## src/rtl/alarm_timer_if.sv

```systemverilog
// Register-bus and counter-tap bundle for the alarm_timer compare peripheral.
// The master side drives the bus and the counter value; the slave returns read data and irq.
interface alarm_timer_if #(
    parameter int WIDTH = 32
);
    logic [WIDTH-1:0] cnt;
    logic [WIDTH-1:0] addr;
    logic [WIDTH-1:0] din;
    logic             wen;
    logic             cs;
    logic [WIDTH-1:0] dout;
    logic             irq;

    modport master (
        output cnt, addr, din, wen, cs,
        input  dout, irq
    );

    modport slave (
        input  cnt, addr, din, wen, cs,
        output dout, irq
    );
endinterface

```

## src/rtl/alarm_timer.sv

```systemverilog
// Compare/alarm peripheral: pends and interrupts on the rising edge of cnt == CMP, optional periodic re-arm.
// Latency: irq one clk after the equality cycle; reads are combinational and there is no backpressure.
module alarm_timer #(
    parameter int WIDTH = 32
) (
    input  logic          clk,
    input  logic          reset,
    alarm_timer_if.slave  bus
);
    typedef enum logic {
        IDLE  = 1'b0,
        ARMED = 1'b1
    } state_t;

    localparam logic [1:0] A_CTRL   = 2'd0;
    localparam logic [1:0] A_CMP    = 2'd1;
    localparam logic [1:0] A_PERIOD = 2'd2;
    localparam logic [1:0] A_STAT   = 2'd3;

    state_t           state, state_nxt;
    logic             per, per_nxt;
    logic             ie, ie_nxt;
    logic [WIDTH-1:0] cmp, cmp_nxt;
    logic [WIDTH-1:0] period, period_nxt;
    logic             pnd, pnd_nxt;
    logic             ovr, ovr_nxt;
    logic             match, match_d;
    logic             fire;
    logic             wr;
    logic             en;
    logic             unused_addr;

    assign unused_addr = ^bus.addr[WIDTH-1:2];

    assign wr    = bus.cs & bus.wen;
    assign en    = (state == ARMED);
    assign match = (bus.cnt == cmp);
    assign fire  = en & match & ~match_d;

    always_comb begin
        state_nxt  = state;
        per_nxt    = per;
        ie_nxt     = ie;
        cmp_nxt    = cmp;
        period_nxt = period;
        pnd_nxt    = pnd;
        ovr_nxt    = ovr;

        case (state)
            IDLE:  state_nxt = IDLE;
            ARMED: if (fire && !per) state_nxt = IDLE;
            default: state_nxt = IDLE;
        endcase

        if (fire && per)
            cmp_nxt = cmp + period;

        if (wr && bus.addr[1:0] == A_STAT) begin
            if (bus.din[0]) pnd_nxt = 1'b0;
            if (bus.din[1]) ovr_nxt = 1'b0;
        end

        // A clear landing on the fire edge counts as serviced first, so it is not an overrun.
        if (fire) begin
            pnd_nxt = 1'b1;
            if (pnd && !(wr && bus.addr[1:0] == A_STAT && bus.din[0]))
                ovr_nxt = 1'b1;
        end

        // CPU writes override same-cycle hardware updates of EN and CMP.
        if (wr) begin
            case (bus.addr[1:0])
                A_CTRL: begin
                    state_nxt = bus.din[0] ? ARMED : IDLE;
                    per_nxt   = bus.din[1];
                    ie_nxt    = bus.din[2];
                end
                A_CMP:    cmp_nxt    = bus.din;
                A_PERIOD: period_nxt = bus.din;
                default:  ;
            endcase
        end
    end

    always_ff @(posedge clk) begin
        if (reset) begin
            state   <= IDLE;
            per     <= 1'b0;
            ie      <= 1'b0;
            cmp     <= '0;
            period  <= '0;
            pnd     <= 1'b0;
            ovr     <= 1'b0;
            match_d <= 1'b0;
        end else begin
            state   <= state_nxt;
            per     <= per_nxt;
            ie      <= ie_nxt;
            cmp     <= cmp_nxt;
            period  <= period_nxt;
            pnd     <= pnd_nxt;
            ovr     <= ovr_nxt;
            match_d <= match;
        end
    end

    always_comb begin
        bus.dout = '0;
        case (bus.addr[1:0])
            A_CTRL:   bus.dout = {{(WIDTH-5){1'b0}}, ovr, pnd, ie, per, en};
            A_CMP:    bus.dout = cmp;
            A_PERIOD: bus.dout = period;
            A_STAT:   bus.dout = {{(WIDTH-2){1'b0}}, ovr, pnd};
            default:  bus.dout = '0;
        endcase
    end

    assign bus.irq = pnd & ie;
endmodule
```

## src/flat_wrapper.sv

```systemverilog
// flat-port wrapper written by rule: the top's interface ports become plain ports
module alarm_timer_flat 
#(
    parameter int WIDTH = 32
)
  (clk, reset, bus_cnt, bus_addr, bus_din, bus_wen, bus_cs, bus_dout, bus_irq);
  alarm_timer_if #(.WIDTH(WIDTH)) bus_i ();
  input  logic clk;
  input  logic reset;
  input wire logic [$bits(bus_i.cnt)-1:0] bus_cnt;
  input wire logic [$bits(bus_i.addr)-1:0] bus_addr;
  input wire logic [$bits(bus_i.din)-1:0] bus_din;
  input wire logic [$bits(bus_i.wen)-1:0] bus_wen;
  input wire logic [$bits(bus_i.cs)-1:0] bus_cs;
  output wire logic [$bits(bus_i.dout)-1:0] bus_dout;
  output wire logic [$bits(bus_i.irq)-1:0] bus_irq;
  assign bus_i.cnt = bus_cnt;
  assign bus_i.addr = bus_addr;
  assign bus_i.din = bus_din;
  assign bus_i.wen = bus_wen;
  assign bus_i.cs = bus_cs;
  assign bus_dout = bus_i.dout;
  assign bus_irq = bus_i.irq;
  alarm_timer #(.WIDTH(WIDTH)) u_core (.clk(clk), .reset(reset), .bus(bus_i));
endmodule
```

## config.mk

```make
export PLATFORM = asap7
export DESIGN_NAME = alarm_timer_flat
export DESIGN_NICKNAME = d
export VERILOG_FILES = /design/src/rtl/alarm_timer_if.sv /design/src/rtl/alarm_timer.sv /design/src/flat_wrapper.sv
export SDC_FILE = /design/constraint.sdc
export NUM_CORES = 1
export LEC_CHECK = 0
export ABC_CLOCK_PERIOD_IN_PS = 385
export BUFFER_PORTS_ARGS = -buffer_cell BUFx2_ASAP7_75t_R
export CORE_ASPECT_RATIO = 1.5
export CORE_MARGIN = 1
export CORE_UTILIZATION = 30
export CORNER = BC
export CTS_BUF_LIST = BUFx16f_ASAP7_75t_R
export CTS_CLUSTER_DIAMETER = 5
export DETAILED_ROUTE_END_ITERATION = 12
export PLACE_DENSITY = 0.51
export SLEW_MARGIN = 30
export SYNTH_ARGS = -nofsm -noshare
export SYNTH_HDL_FRONTEND = slang
export SYNTH_SLANG_ARGS = --single-unit
```

## constraint.sdc

```tcl
# times in ps, capacitances in fF
create_clock -name clk -period 385 [get_ports clk]
set_clock_uncertainty 15 [all_clocks]
set_input_delay 77 -clock clk [delete_from_list [all_inputs] [get_ports clk]]
set_output_delay 77 -clock clk [all_outputs]
set_load 0.5 [all_outputs]
```

### Word-level counts from Yosys, hierarchy flattened

Index checks and enable logic that the tools add are counted.

* input port bits: 100
* output and inout bits: 33
* register bits after elaboration: 70
* word-level logic and storage cells: 48

* bitwise gates (word level): 6
* reductions and logical operators: 13
* equal/unequal tests: 4
* add/sub/neg operators: 1
* mux-type cells: 16

Operators by type and width (number)
* case mux 32 bit (4 select lines): 1
* two-way mux 32 bit: 3
* adder 32 bit: 1
* == test 32 bit: 1
* two-way mux 1 bit: 11
* AND reduction 2 bit: 3
* logical AND 1 bit: 5
* AND 1 bit: 4
* == test 2 bit (second input constant): 2
* nonzero test 2 bit: 2
* == test 2 x 1 -> 1 bit (second input constant): 1
* zero test 1 bit: 2
* zero test 2 bit: 1
* NOT 1 bit: 2
* case mux 1 bit (2 select lines): 1

### Longest topological paths before layout

Gate-level depths: netlist of the first run.

* depth after elaboration: 8
* gate-level depth with buffers: 12
* depth with buffers taken out: 11

### Worst setup path before layout of the first run

No wires, ideal clock.

* kind: input to register
* start point: input port bus_cnt[7]
* end point: register u_core.cmp[24]
* path buffers: 1
* data arrival time: 291.2 ps
* stages on the path: 10
* path slack: 63.6 ps
* setup time: 15.2 ps
* data required time: 354.8 ps
* path through: AO22x1 -> OR5x1 -> OR5x1 -> OR5x1 -> BUFx6f -> INVx3 -> AND3x1 -> AND4x1 -> OR5x1 -> OA211x2

* word-level cells in the longest chain between the ends: 7

RTL lines
* start: declaration: RTL line flat_wrapper.sv:10 `input wire logic [$bits(bus_i.cnt)-1:0] bus_cnt;`
* == test 32 bit *: RTL line alarm_timer.sv:37 `assign match = (bus.cnt == cmp);`
* AND 1 bit * (2 in a row): RTL line alarm_timer.sv:38 `assign fire = en & match & ~match_d;`
* logical AND 1 bit *: RTL line alarm_timer.sv:55 `if (fire && per)`
* two-way mux 32 bit *: RTL line alarm_timer.sv:55
* two-way mux 32 bit: RTL line alarm_timer.sv:72 `case (bus.addr[1:0])`
* two-way mux 32 bit *: RTL line alarm_timer.sv:71 `if (wr) begin`
* end signal: assignment: RTL line alarm_timer.sv:99 `cmp <= cmp_nxt;`
* end: declaration: RTL line alarm_timer.sv:23 `logic [WIDTH-1:0] cmp, cmp_nxt;`

Every way passes the cells marked *; elsewhere a longest branch is shown, timed or not.
A chain may end at the register's enable or synchronous reset.

### Worst setup path in the final report of the first run

* start point: input port bus_addr[1]
* end point: output port bus_dout[28]

* word-level cells in the longest chain between the ends: 2
* elaborated cells on any way between the ends: 5
* classes of those cells: eq/ne (3); mux (1); reduce/logical (1)

RTL lines
* start: declaration: RTL line flat_wrapper.sv:11 `input wire logic [$bits(bus_i.addr)-1:0] bus_addr;`
* == test 2 bit (tied with other cells): RTL line alarm_timer.sv:109 `case (bus.addr[1:0])`
* case mux 32 bit (4 select lines) *: RTL line alarm_timer.sv:109
* end: declaration: RTL line flat_wrapper.sv:15 `output wire logic [$bits(bus_i.dout)-1:0] bus_dout;`

Marked as above.

==> impl_metrics.ini, run 1 <==
[die]
initial_utilization = 0.3045
core.rowCount = 82
die-width_um = 16.92
die_height_um = 24.37
io_pins = 133
core_area_um2 = 328.8
dieArea_um2 = 412.3

[synth]
postSynthCellCount = 810
synth-seq-area-share = 0.2039
synth_area_um2 = 100.1
synth_compound_area_frac = 0.2770
synth_comb_area_leader = compound AO/OA/AOI/OAI gates
synth-simple-area-share = 0.2400
yosys.cell_types.count = 42
synth_nets = 911
synth.avg_cell_area_um2 = 0.1236
ys.flop_type = DFFHQNx1
ys_ff_latch = 70
synth_fa_ha_area_frac = 0.03611
synth-xor-area-share = 0.1510
async_flop_share = 0
ys_warn_count = 1

[worst_setup_path]
end_kind = output port
endpoint = bus_dout[28]
reg2reg_slack_ps = 46
cp_slowest_cell = NAND2x1
cp_num_buf_inv = 4
cp_cell_sequence = BUFx2 -> INVx1 -> NAND2x1 -> BUFx3 -> OAI22x1 -> BUFx2
critical_path.top_delay_family = buffers and inverters
r2r_end = u_core.cmp[16]$_SDFF_PP0_
critPathArrivalTime_ps = 247
setup.worst_path.class = in2out
reg2reg_depth = 8
critical_path_depth = 6
crit_path_frequent_cell = BUFx2
cp_max_fo = 10
critPathLaunchType = primary input
reg2reg_from = u_core.cmp[19]$_SDFF_PP0_
cp-startpoint = bus_addr[1]
cp.required_ps = 293
cpPeakStageDelay_ps = 49

[finish]
final_nets = 965
design_area_um2 = 111.4
post-route-util = 0.3387
drive_gt1_frac = 0.5339
area_growth_pct = 11.23
antenna_cells = 0

[clock_tree]
clk_latency_ps = 40
cts_tree = built
clock_path_buffers = 2
cts_buffers = 9
path_clk_slew_ps = 9
root_buffer = BUFx16f
cts.repair.resized = 0
postCtsSetupBuffers = 0
htreeDepth = 3
clock-sinks = 70
postCtsHoldBufs = 0

[timing]
relSlewSlack = 0.5429
maxSlewViolCount = 0
finalHoldViolations = 0
period_needed_ps = 338.7
setup_tns_ps = 0
post-route-period-util = 0.8797
clock.fmax_mhz = 2953
layout_setup_ws_ps = 46.33
worst_pin_slew_ps = 146.3
finalSetupViolCount = 0
rsz0062_at_grt = no

[routing]
wl_m4_um = 125
final_antenna_net_count = 0
wl_per_cell_um = 2.634
top_layer_used = M5
drt-m2-wl_mm = 1.073
first_pass_iters = 4
vias = 7495
drc = 0
avgViaCountPerCell = 7.256
m3_length_mm = 1.440
drtIter0Drc = 174
finalWirelength_mm = 2.721

[placed_design]
io_buffers = 102
dpl.hpwl_mm = 2.151
dp_slack_ps = 25.17
placed_area_um2 = 108.0
gp_congestion = 0.5584

[global_routing]
grt_pass1_wl_mm = 4.040
grtUsageTotal = 0.08074
grt_pass1_vias = 7225
grt_max_degree = 62
overflow = 0

[pwr]
p_per_area_mw_per_mm2 = 7308
p_leak_nw = 78.58
peakVddDrop_mv = 3.054

[outcome]
outcome = finished clean

[job]
maxCapViolations = 0

[hold_path]
hold_path.class = in2reg
[per-stage QoR]
stage / cells / power [W] / hold WS, ps
global route: 1033 / 0.0008337 / 40.66
CTS: 1033 / 0.0008181 / 38.00
global placement: 1017 / 0.0004668 / 43.22
floorplan: 810 / 0.0004309 / 38.67
finish: 1033 / 0.0008139 / 41.83
detailed placement: 1017 / 0.0004669 / 42.86
[layer usage]
metal | track usage | vias up
M5 | 0.02415 | 0
M7 | 0 | -
M2 | 0.1698 | 4229
M1 | - | 2945
M4 | 0.01811 | 66
M6 | 0 | 0
M3 | 0.1770 | 255
[Yosys cell counts (17+ instances only)]
cell type	count	area [um^2]
XNOR2x2	50	8.019
OR5x1	17	1.983
OA21x2	44	4.491
AND2x2	42	3.674
DFFHQNx1	70	20.41
AO21x1	32	2.799
OR2x2	34	2.974
BUFx2	66	4.811
OR4x1	18	1.837
XOR2x2	29	4.651
NAND2x1	62	5.424
NOR2x1	22	1.925
OA211x2	65	7.582
OAI22x1	37	5.395
MAJx2	26	3.412
OR3x1	31	2.712
INVx1	45	1.968
[layout by cell type (no fill, tap or decap), drive strengths merged, types with 26 or more instances in the layout]
cell / Yosys / final
NAND2: 63 / 63
AO21: 33 / 33
OA21: 44 / 44
OR3: 32 / 32
OAI22: 37 / 37
DFFHQN: 70 / 70
MAJ: 26 / 26
BUF: 89 / 141
XNOR2: 64 / 64
XOR2: 29 / 29
AND2: 42 / 42
OR2: 34 / 34
OA211: 65 / 65
INV: 46 / 53
[power breakdown]
group	internal (W)	switching [W]	total [W]
combinational	0.0000818	0.0000691	0.000151
clock	0.000218	0.000136	0.000354
sequential	0.000289	0.0000206	0.000309
total	0.000588	0.000226	0.000814
[registers in the layout, indices dropped and copies added (netlist names)]
signal and cells:
u_core.cmp 32, u_core.period 32, u_core.en 1, u_core.ie 1, u_core.match_d 1, u_core.ovr 1, u_core.per 1, u_core.pnd 1
[how the worst min path moves through the flow]
| stage | from | end | cells after the start |
|---|---|---|---|
| after detailed placement | u_core.pnd$_SDFFE_PP0P_ | u_core.pnd$_SDFFE_PP0P_ | 2 |
| after floorplan | u_core.pnd$_SDFFE_PP0P_ | u_core.pnd$_SDFFE_PP0P_ | 2 |
| after CTS | reset | u_core.pnd$_SDFFE_PP0P_ | 2 |
| after global routing | reset | u_core.pnd$_SDFFE_PP0P_ | 2 |
| final | reset | u_core.pnd$_SDFFE_PP0P_ | 2 |
| after global placement | u_core.pnd$_SDFFE_PP0P_ | u_core.pnd$_SDFFE_PP0P_ | 2 |
[logic make-up (layout without fill, tap and decap cells)]
kind of cell	Yosys count	in the layout
AOI/OAI and AO/OA	226	226
xor gates and xnor gates	93	93
and+or+nand+nor	259	259
buffers and inverters	135	194
adders and majority gates	27	27
DFF	70	70
[area by class of cell]
| type | count | area, um^2 |
|---|---|---|
| Inverter | 46 | 2.041 |
| Clock inverter | 7 | 0.4374 |
| Sequential cell | 70 | 20.41 |
| Multi-Input combinational cell | 605 | 70.51 |
| Tap cell | 164 | 4.782 |
| Fill cell | 1661 | 217.4 |
| Clock buffer | 9 | 2.887 |
| Timing Repair Buffer | 132 | 10.29 |
No activity file was read; power rests on OpenSTA's default activity.
==> run 2, diff against run 1 <==
--- a/config.mk
+++ b/config.mk
@@ -5,6 +5,7 @@
 export SDC_FILE = /design/constraint.sdc
 export NUM_CORES = 1
 export LEC_CHECK = 0
+export ABC_AREA = 1
 export ABC_CLOCK_PERIOD_IN_PS = 385
 export BUFFER_PORTS_ARGS = -buffer_cell BUFx2_ASAP7_75t_R
 export CORE_ASPECT_RATIO = 1.5
@@ -14,7 +15,7 @@
 export CTS_BUF_LIST = BUFx16f_ASAP7_75t_R
 export CTS_CLUSTER_DIAMETER = 5
 export DETAILED_ROUTE_END_ITERATION = 12
-export PLACE_DENSITY = 0.51
+export PLACE_DENSITY = 0.5
 export SLEW_MARGIN = 30
 export SYNTH_ARGS = -nofsm -noshare
 export SYNTH_HDL_FRONTEND = slang
==> impl_metrics.ini, run 2 <==
[worst_setup_path]
critPathArrivalTime_ps = 232
r2r_end = u_core.cmp[13]$_SDFF_PP0_
setup.worst_path.class = in2out
cp-startpoint = bus_addr[1]
end_kind = output port
cp.required_ps = 293
cp_max_fo = 17
endpoint = bus_dout[16]
critPathLaunchType = primary input
cp_num_buf_inv = 4
reg2reg_from = u_core.cmp[25]$_SDFF_PP0_
crit_path_frequent_cell = BUFx2
critical_path.top_delay_family = buffers and inverters
cp_cell_sequence = BUFx2 -> INVx1 -> NOR2x1 -> BUFx3 -> AO22x1 -> BUFx2
cp_slowest_cell = NOR2x1
critical_path_depth = 6
reg2reg_slack_ps = 105
cpPeakStageDelay_ps = 37
reg2reg_depth = 11

[global_routing]
grt_pass1_wl_mm = 4.400
overflow = 0
grtUsageTotal = 0.07850
grt_max_degree = 55
grt_pass1_vias = 7843

[pwr]
p_per_area_mw_per_mm2 = 6847
peakVddDrop_mv = 3.460
fin_total_pwr_w = 0.0008610
p_leak_nw = 83.19

[routing]
vias = 8053
first_pass_iters = 4
avgViaCountPerCell = 6.442
drc = 0
wl_per_cell_um = 2.350
final_antenna_net_count = 0
finalWirelength_mm = 2.938
drtIter0Drc = 89

[timing]
maxSlewViolCount = 0
layout_setup_ws_ps = 61.21
finalHoldViolations = 0
clock.fmax_mhz = 3088
finalSetupViolCount = 0
rsz0062_at_grt = no
relSlewSlack = 0.6068
setup_tns_ps = 0
period_needed_ps = 323.8
post-route-period-util = 0.8410
worst_pin_slew_ps = 125.8

[clock_tree]
postCtsSetupBuffers = 0
clk_latency_ps = 41
cts_buffers = 9
cts.repair.resized = 0
root_buffer = BUFx16f
path_clk_slew_ps = 9
clock_path_buffers = 2
cts_tree = built
clock-sinks = 70
htreeDepth = 3
postCtsHoldBufs = 0

[die]
core.rowCount = 87
die_height_um = 25.75
initial_utilization = 0.3046
core_area_um2 = 370.4
dieArea_um2 = 459.1
io_pins = 133
die-width_um = 17.83

[synth]
synthTopCellsByCount = INVx1, NOR2x1, NAND2x1
postSynthCellCount = 995
synth.avg_cell_area_um2 = 0.1134
ys_ff_latch = 70
synth_area_um2 = 112.8
synth.area.top_cells = DFFHQNx1, NOR2x1, NAND2x1
yosysTopAreaCellShare = 0.1809
ys_warn_count = 1
ys.flop_type = DFFHQNx1
synth_nets = 1096
yosysMostFrequentCell = INVx1
async_flop_share = 0
yosys.cell_types.count = 34
synth-seq-area-share = 0.1809
synth_top_area_cell = DFFHQNx1

[placed_design]
placed_area_um2 = 122.1
dp_slack_ps = 61.95
dpl.hpwl_mm = 2.479
io_buffers = 102
gp_congestion = 0.6012

[finish]
antenna_cells = 0
area_growth_pct = 11.48
drive_gt1_frac = 0.3225
mostFrequentLayoutCells = INVx1, NOR2x1, NAND2x1
reg.largest.list = u_core.cmp: 32 flops, u_core.period: 32 flops
design_area_um2 = 125.8
final_nets = 1172
final_common_cell = INVx1

[outcome]
outcome = finished clean

[hold_path]
hold_path.class = reg2reg

[job]
maxCapViolations = 0
-- run 2: worst min path at each step --
stage	startpoint	to	slack (ps)	cells past startpoint
2_1_floorplan	u_core.ovr$_SDFF_PP0_	u_core.ovr$_SDFF_PP0_	32	2
3_3_place_gp	u_core.ovr$_SDFF_PP0_	u_core.ovr$_SDFF_PP0_	34	2
3_5_place_dp	u_core.ovr$_SDFF_PP0_	u_core.ovr$_SDFF_PP0_	34	2
4_1_cts	bus_din[24]	u_core.cmp[24]$_SDFF_PP0_	33	3
5_1_grt	bus_din[27]	u_core.cmp[27]$_SDFF_PP0_	36	3
6_report	u_core.ovr$_SDFF_PP0_	u_core.ovr$_SDFF_PP0_	34	2
-- run 2: worst min-delay path, cell delays in order (launching register included) --
cell and delay, ps:
DFFHQNx1 39, AO21x1 14, AOI21x1 7
-- run 2: layout make-up --
cell class                 count  area, um^2
timing repair buffer         115       8.748
multi-input combinational    733       81.60
fill                        1910       244.6
clock inverter                 6      0.4228
inverter                     142       6.284
tap                          174       5.074
sequential                    70       20.41
clock buffer                  10       3.208
-- run 2: layer usage --
| metal | wire (um) | GRT usage |
|---|---|---|
| M2 | 1097 | 0.1554 |
| M3 | 1602 | 0.1789 |
| M4 | 134 | 0.01769 |
| M5 | 103 | 0.02465 |
| M6 | 0 | 0 |
| M7 | 0 | 0 |
-- run 2: where the power goes --
| group | total [W] | switching (W) | internal, W | leakage, nW |
|---|---|---|---|---|
| sequential | 0.000304 | 0.0000163 | 0.000288 | 11.5 |
| clock | 0.000383 | 0.000141 | 0.000242 | 3.54 |
| combinational | 0.000173 | 0.0000878 | 0.0000855 | 68.2 |
| total | 0.000861 | 0.000246 | 0.000615 | 83.2 |
-- run 2: metrics by stage --
| step | utilization | hold slack [ps] | cells |
|---|---|---|---|
| 3_3_place_gp | 0.3297 | 34.03 | 1234 |
| 4_1_cts | 0.3395 | 33.39 | 1250 |
| 3_5_place_dp | 0.3297 | 33.72 | 1234 |
| 2_1_floorplan | - | 31.78 | 995 |
| 5_1_grt | 0.3395 | 36.25 | 1250 |
| 6_report | 0.3395 | 34.29 | 1250 |
-- run 2: logic make-up after synthesis --
kind of cell    after synthesis  share of synthesized area
flops                        70                     0.1809
simple gates                369                     0.3149
fa+ha+maj                     8                   0.009952
xor+xnor                     89                     0.1268
compound gates              267                     0.2713
buf+inv                     192                    0.09616
==> run 3, diff against run 2 <==
--- a/config.mk
+++ b/config.mk
@@ -6,7 +6,7 @@
 export NUM_CORES = 1
 export LEC_CHECK = 0
 export ABC_AREA = 1
-export ABC_CLOCK_PERIOD_IN_PS = 385
+export ABC_CLOCK_PERIOD_IN_PS = 270
 export BUFFER_PORTS_ARGS = -buffer_cell BUFx2_ASAP7_75t_R
 export CORE_ASPECT_RATIO = 1.5
 export CORE_MARGIN = 1
@@ -15,7 +15,7 @@
 export CTS_BUF_LIST = BUFx16f_ASAP7_75t_R
 export CTS_CLUSTER_DIAMETER = 5
 export DETAILED_ROUTE_END_ITERATION = 12
-export PLACE_DENSITY = 0.5
+export PLACE_DENSITY = 0.52
 export SLEW_MARGIN = 30
 export SYNTH_ARGS = -nofsm -noshare
 export SYNTH_HDL_FRONTEND = slang
==> constraint.sdc (replaced) <==
# times in ps, capacitances in fF
create_clock -name clk -period 270 [get_ports clk]
set_clock_uncertainty 15 [all_clocks]
set_input_delay 54 -clock clk [delete_from_list [all_inputs] [get_ports clk]]
set_output_delay 54 -clock clk [all_outputs]
set_load 0.5 [all_outputs]
==> impl_metrics.ini, run 3 (synthesis gave the netlist of run 2 again) <==
[outcome]
outcome = finished clean

[die]
die-width_um = 17.83
core_area_um2 = 370.4
core.rowCount = 87
die_height_um = 25.75
io_pins = 133
dieArea_um2 = 459.1
initial_utilization = 0.3046

[global_routing]
overflow = 0
grt_pass1_wl_mm = 4.476
grt_pass1_vias = 8147
grtUsageTotal = 0.08009
globalRoutem4Util = 0.01879
m2_usage = 0.1512
grt_use_m3 = 0.1898
grt_busiest_layer = M3
grt_max_degree = 55

[worst_setup_path]
cp-startpoint = u_core.cmp[25]$_SDFF_PP0_
cp_cell_sequence = XOR2x2 -> AND2x2 -> NAND2x1 -> NOR2x1 -> NAND2x1 -> NOR2x2 -> NAND3x2 -> NAND2x2 -> INVx4 -> BUFx3 -> NAND2x2 -> AOI21x1
critPathArrivalTime_ps = 270
end_kind = flop
reg2reg_from = u_core.cmp[25]$_SDFF_PP0_
cp_max_fo = 6
critical_path.top_delay_family = simple AND/OR/NAND/NOR gates
critical_path_depth = 12
setup.worst_path.class = reg2reg
r2r_end = u_core.cmp[9]$_SDFF_PP0_
reg2reg_depth = 12
cp_num_buf_inv = 2
cpPeakStageDelay_ps = 55
cp_slowest_cell = DFFHQNx1
endpoint = u_core.cmp[9]$_SDFF_PP0_
cp.required_ps = 280
critPathLaunchType = flop
reg2reg_slack_ps = 10

[routing]
drtIter0Drc = 80
final_antenna_net_count = 0
drt-m2-wl_mm = 1.073
vias = 8294
wl_m4_um = 141
drc = 0
wl_per_cell_um = 2.315
finalWirelength_mm = 3.010
first_pass_iters = 4
m3_length_mm = 1.710
avgViaCountPerCell = 6.380

[pwr]
switching_share = 0.2846
p_per_area_mw_per_mm2 = 9492
seqPwrFrac = 0.345
combPwrFrac = 0.216
switching_power_w = 0.0003531
pwr-share-clk = 0.440
internal_power_w = 0.0008875
p_leak_nw = 91.39
peakVddDrop_mv = 4.859

[placed_design]
dpl.hpwl_mm = 2.577
io_buffers = 102
dp_slack_ps = 1.102
gp_congestion = 0.5896

[finish]
mostFrequentLayoutCells = INVx1, NOR2x1, NAND2x1
drive_gt1_frac = 0.3535
area_growth_pct = 15.87
reg.largest.list = u_core.cmp: 32 flops, u_core.period: 32 flops
fill_cells = 2040
final_common_cell = INVx1
final_nets = 1222
antenna_cells = 0

[clock_tree]
clock-sinks = 70
cts_tree = built
path_clk_slew_ps = 10
cts_buffers = 9
postCtsHoldBufs = 0
clk_latency_ps = 40
cts.repair.resized = 0
root_buffer = BUFx16f
postCtsSetupBuffers = 0
clock_path_buffers = 2
htreeDepth = 3

[timing]
clock.fmax_mhz = 3846
finalSetupViolCount = 0
relSlewSlack = 0.7163
rsz0062_at_grt = no
worst_pin_slew_ps = 90.78
layout_setup_ws_ps = 10.01
setup_tns_ps = 0
finalHoldViolations = 0
period_needed_ps = 260.0
post-route-period-util = 0.9629
hold_ws_ps = 15.28
maxSlewViolCount = 0

[hold_path]
hold_path.class = in2reg

[job]
maxCapViolations = 0
## run 3: through the flow
step,cell area (um^2),power [W],cells,utilization
6_report,130.7,0.001241,1300,0.3529
3_3_place_gp,127.1,0.0007059,1284,0.3431
4_1_cts,130.7,0.001249,1300,0.3529
5_1_grt,130.7,0.001274,1300,0.3529
3_5_place_dp,127.1,0.0007066,1284,0.3431
2_1_floorplan,112.8,0.0006387,995,-
## run 3: power by group through the flow
stage	logic (W)	registers (W)	clock network (W)
after CTS	0.000270	0.000428	0.000551
after global routing	0.000279	0.000428	0.000567
after global placement	0.000268	0.000438	0
after floorplan	0.000204	0.000435	0
after detailed placement	0.000269	0.000438	0
final	0.000268	0.000428	0.000545
## run 3: worst min-delay path by stage
stage                                     start                         to  depth (start not counted)
after global placement    u_core.ovr$_SDFF_PP0_      u_core.ovr$_SDFF_PP0_                          2
after CTS                           bus_din[23]  u_core.cmp[23]$_SDFF_PP0_                          3
after floorplan           u_core.ovr$_SDFF_PP0_      u_core.ovr$_SDFF_PP0_                          2
after global routing                bus_din[24]  u_core.cmp[24]$_SDFF_PP0_                          3
final                               bus_din[23]  u_core.cmp[23]$_SDFF_PP0_                          3
after detailed placement  u_core.ovr$_SDFF_PP0_      u_core.ovr$_SDFF_PP0_                          2
## run 3: layout make-up
| class | count | area [um^2] | share of cell area |
|---|---|---|---|
| multi-input cells | 733 | 81.60 | 0.6243 |
| repair buffers | 165 | 13.71 | 0.1049 |
| flip-flops and latches | 70 | 20.41 | 0.1562 |
| inverters | 142 | 6.284 | 0.04808 |
| well taps | 174 | 5.074 | 0.03882 |
| clock buffers | 10 | 3.208 | 0.02454 |
| clock inverters | 6 | 0.4228 | 0.003235 |
## run 3: worst register-to-register path, stage delays in order (launching register included)
cell and delay, ps:
DFFHQNx1 55, XOR2x2 30, AND2x2 14, NAND2x1 10, NOR2x1 10, NAND2x1 13, NOR2x2 13, NAND3x2 17
NAND2x2 14, INVx4 13, BUFx3 26, NAND2x2 7, AOI21x1 8
## run 3: metal layers
| metal | share of wire | vias to the layer above |
|---|---|---|
| M2 | 0.36 | 4540 |
| M6 | 0 | 0 |
| M7 | 0 | - |
| M5 | 0.028 | 0 |
| M4 | 0.047 | 65 |
| M1 | - | 3422 |
| M3 | 0.57 | 267 |
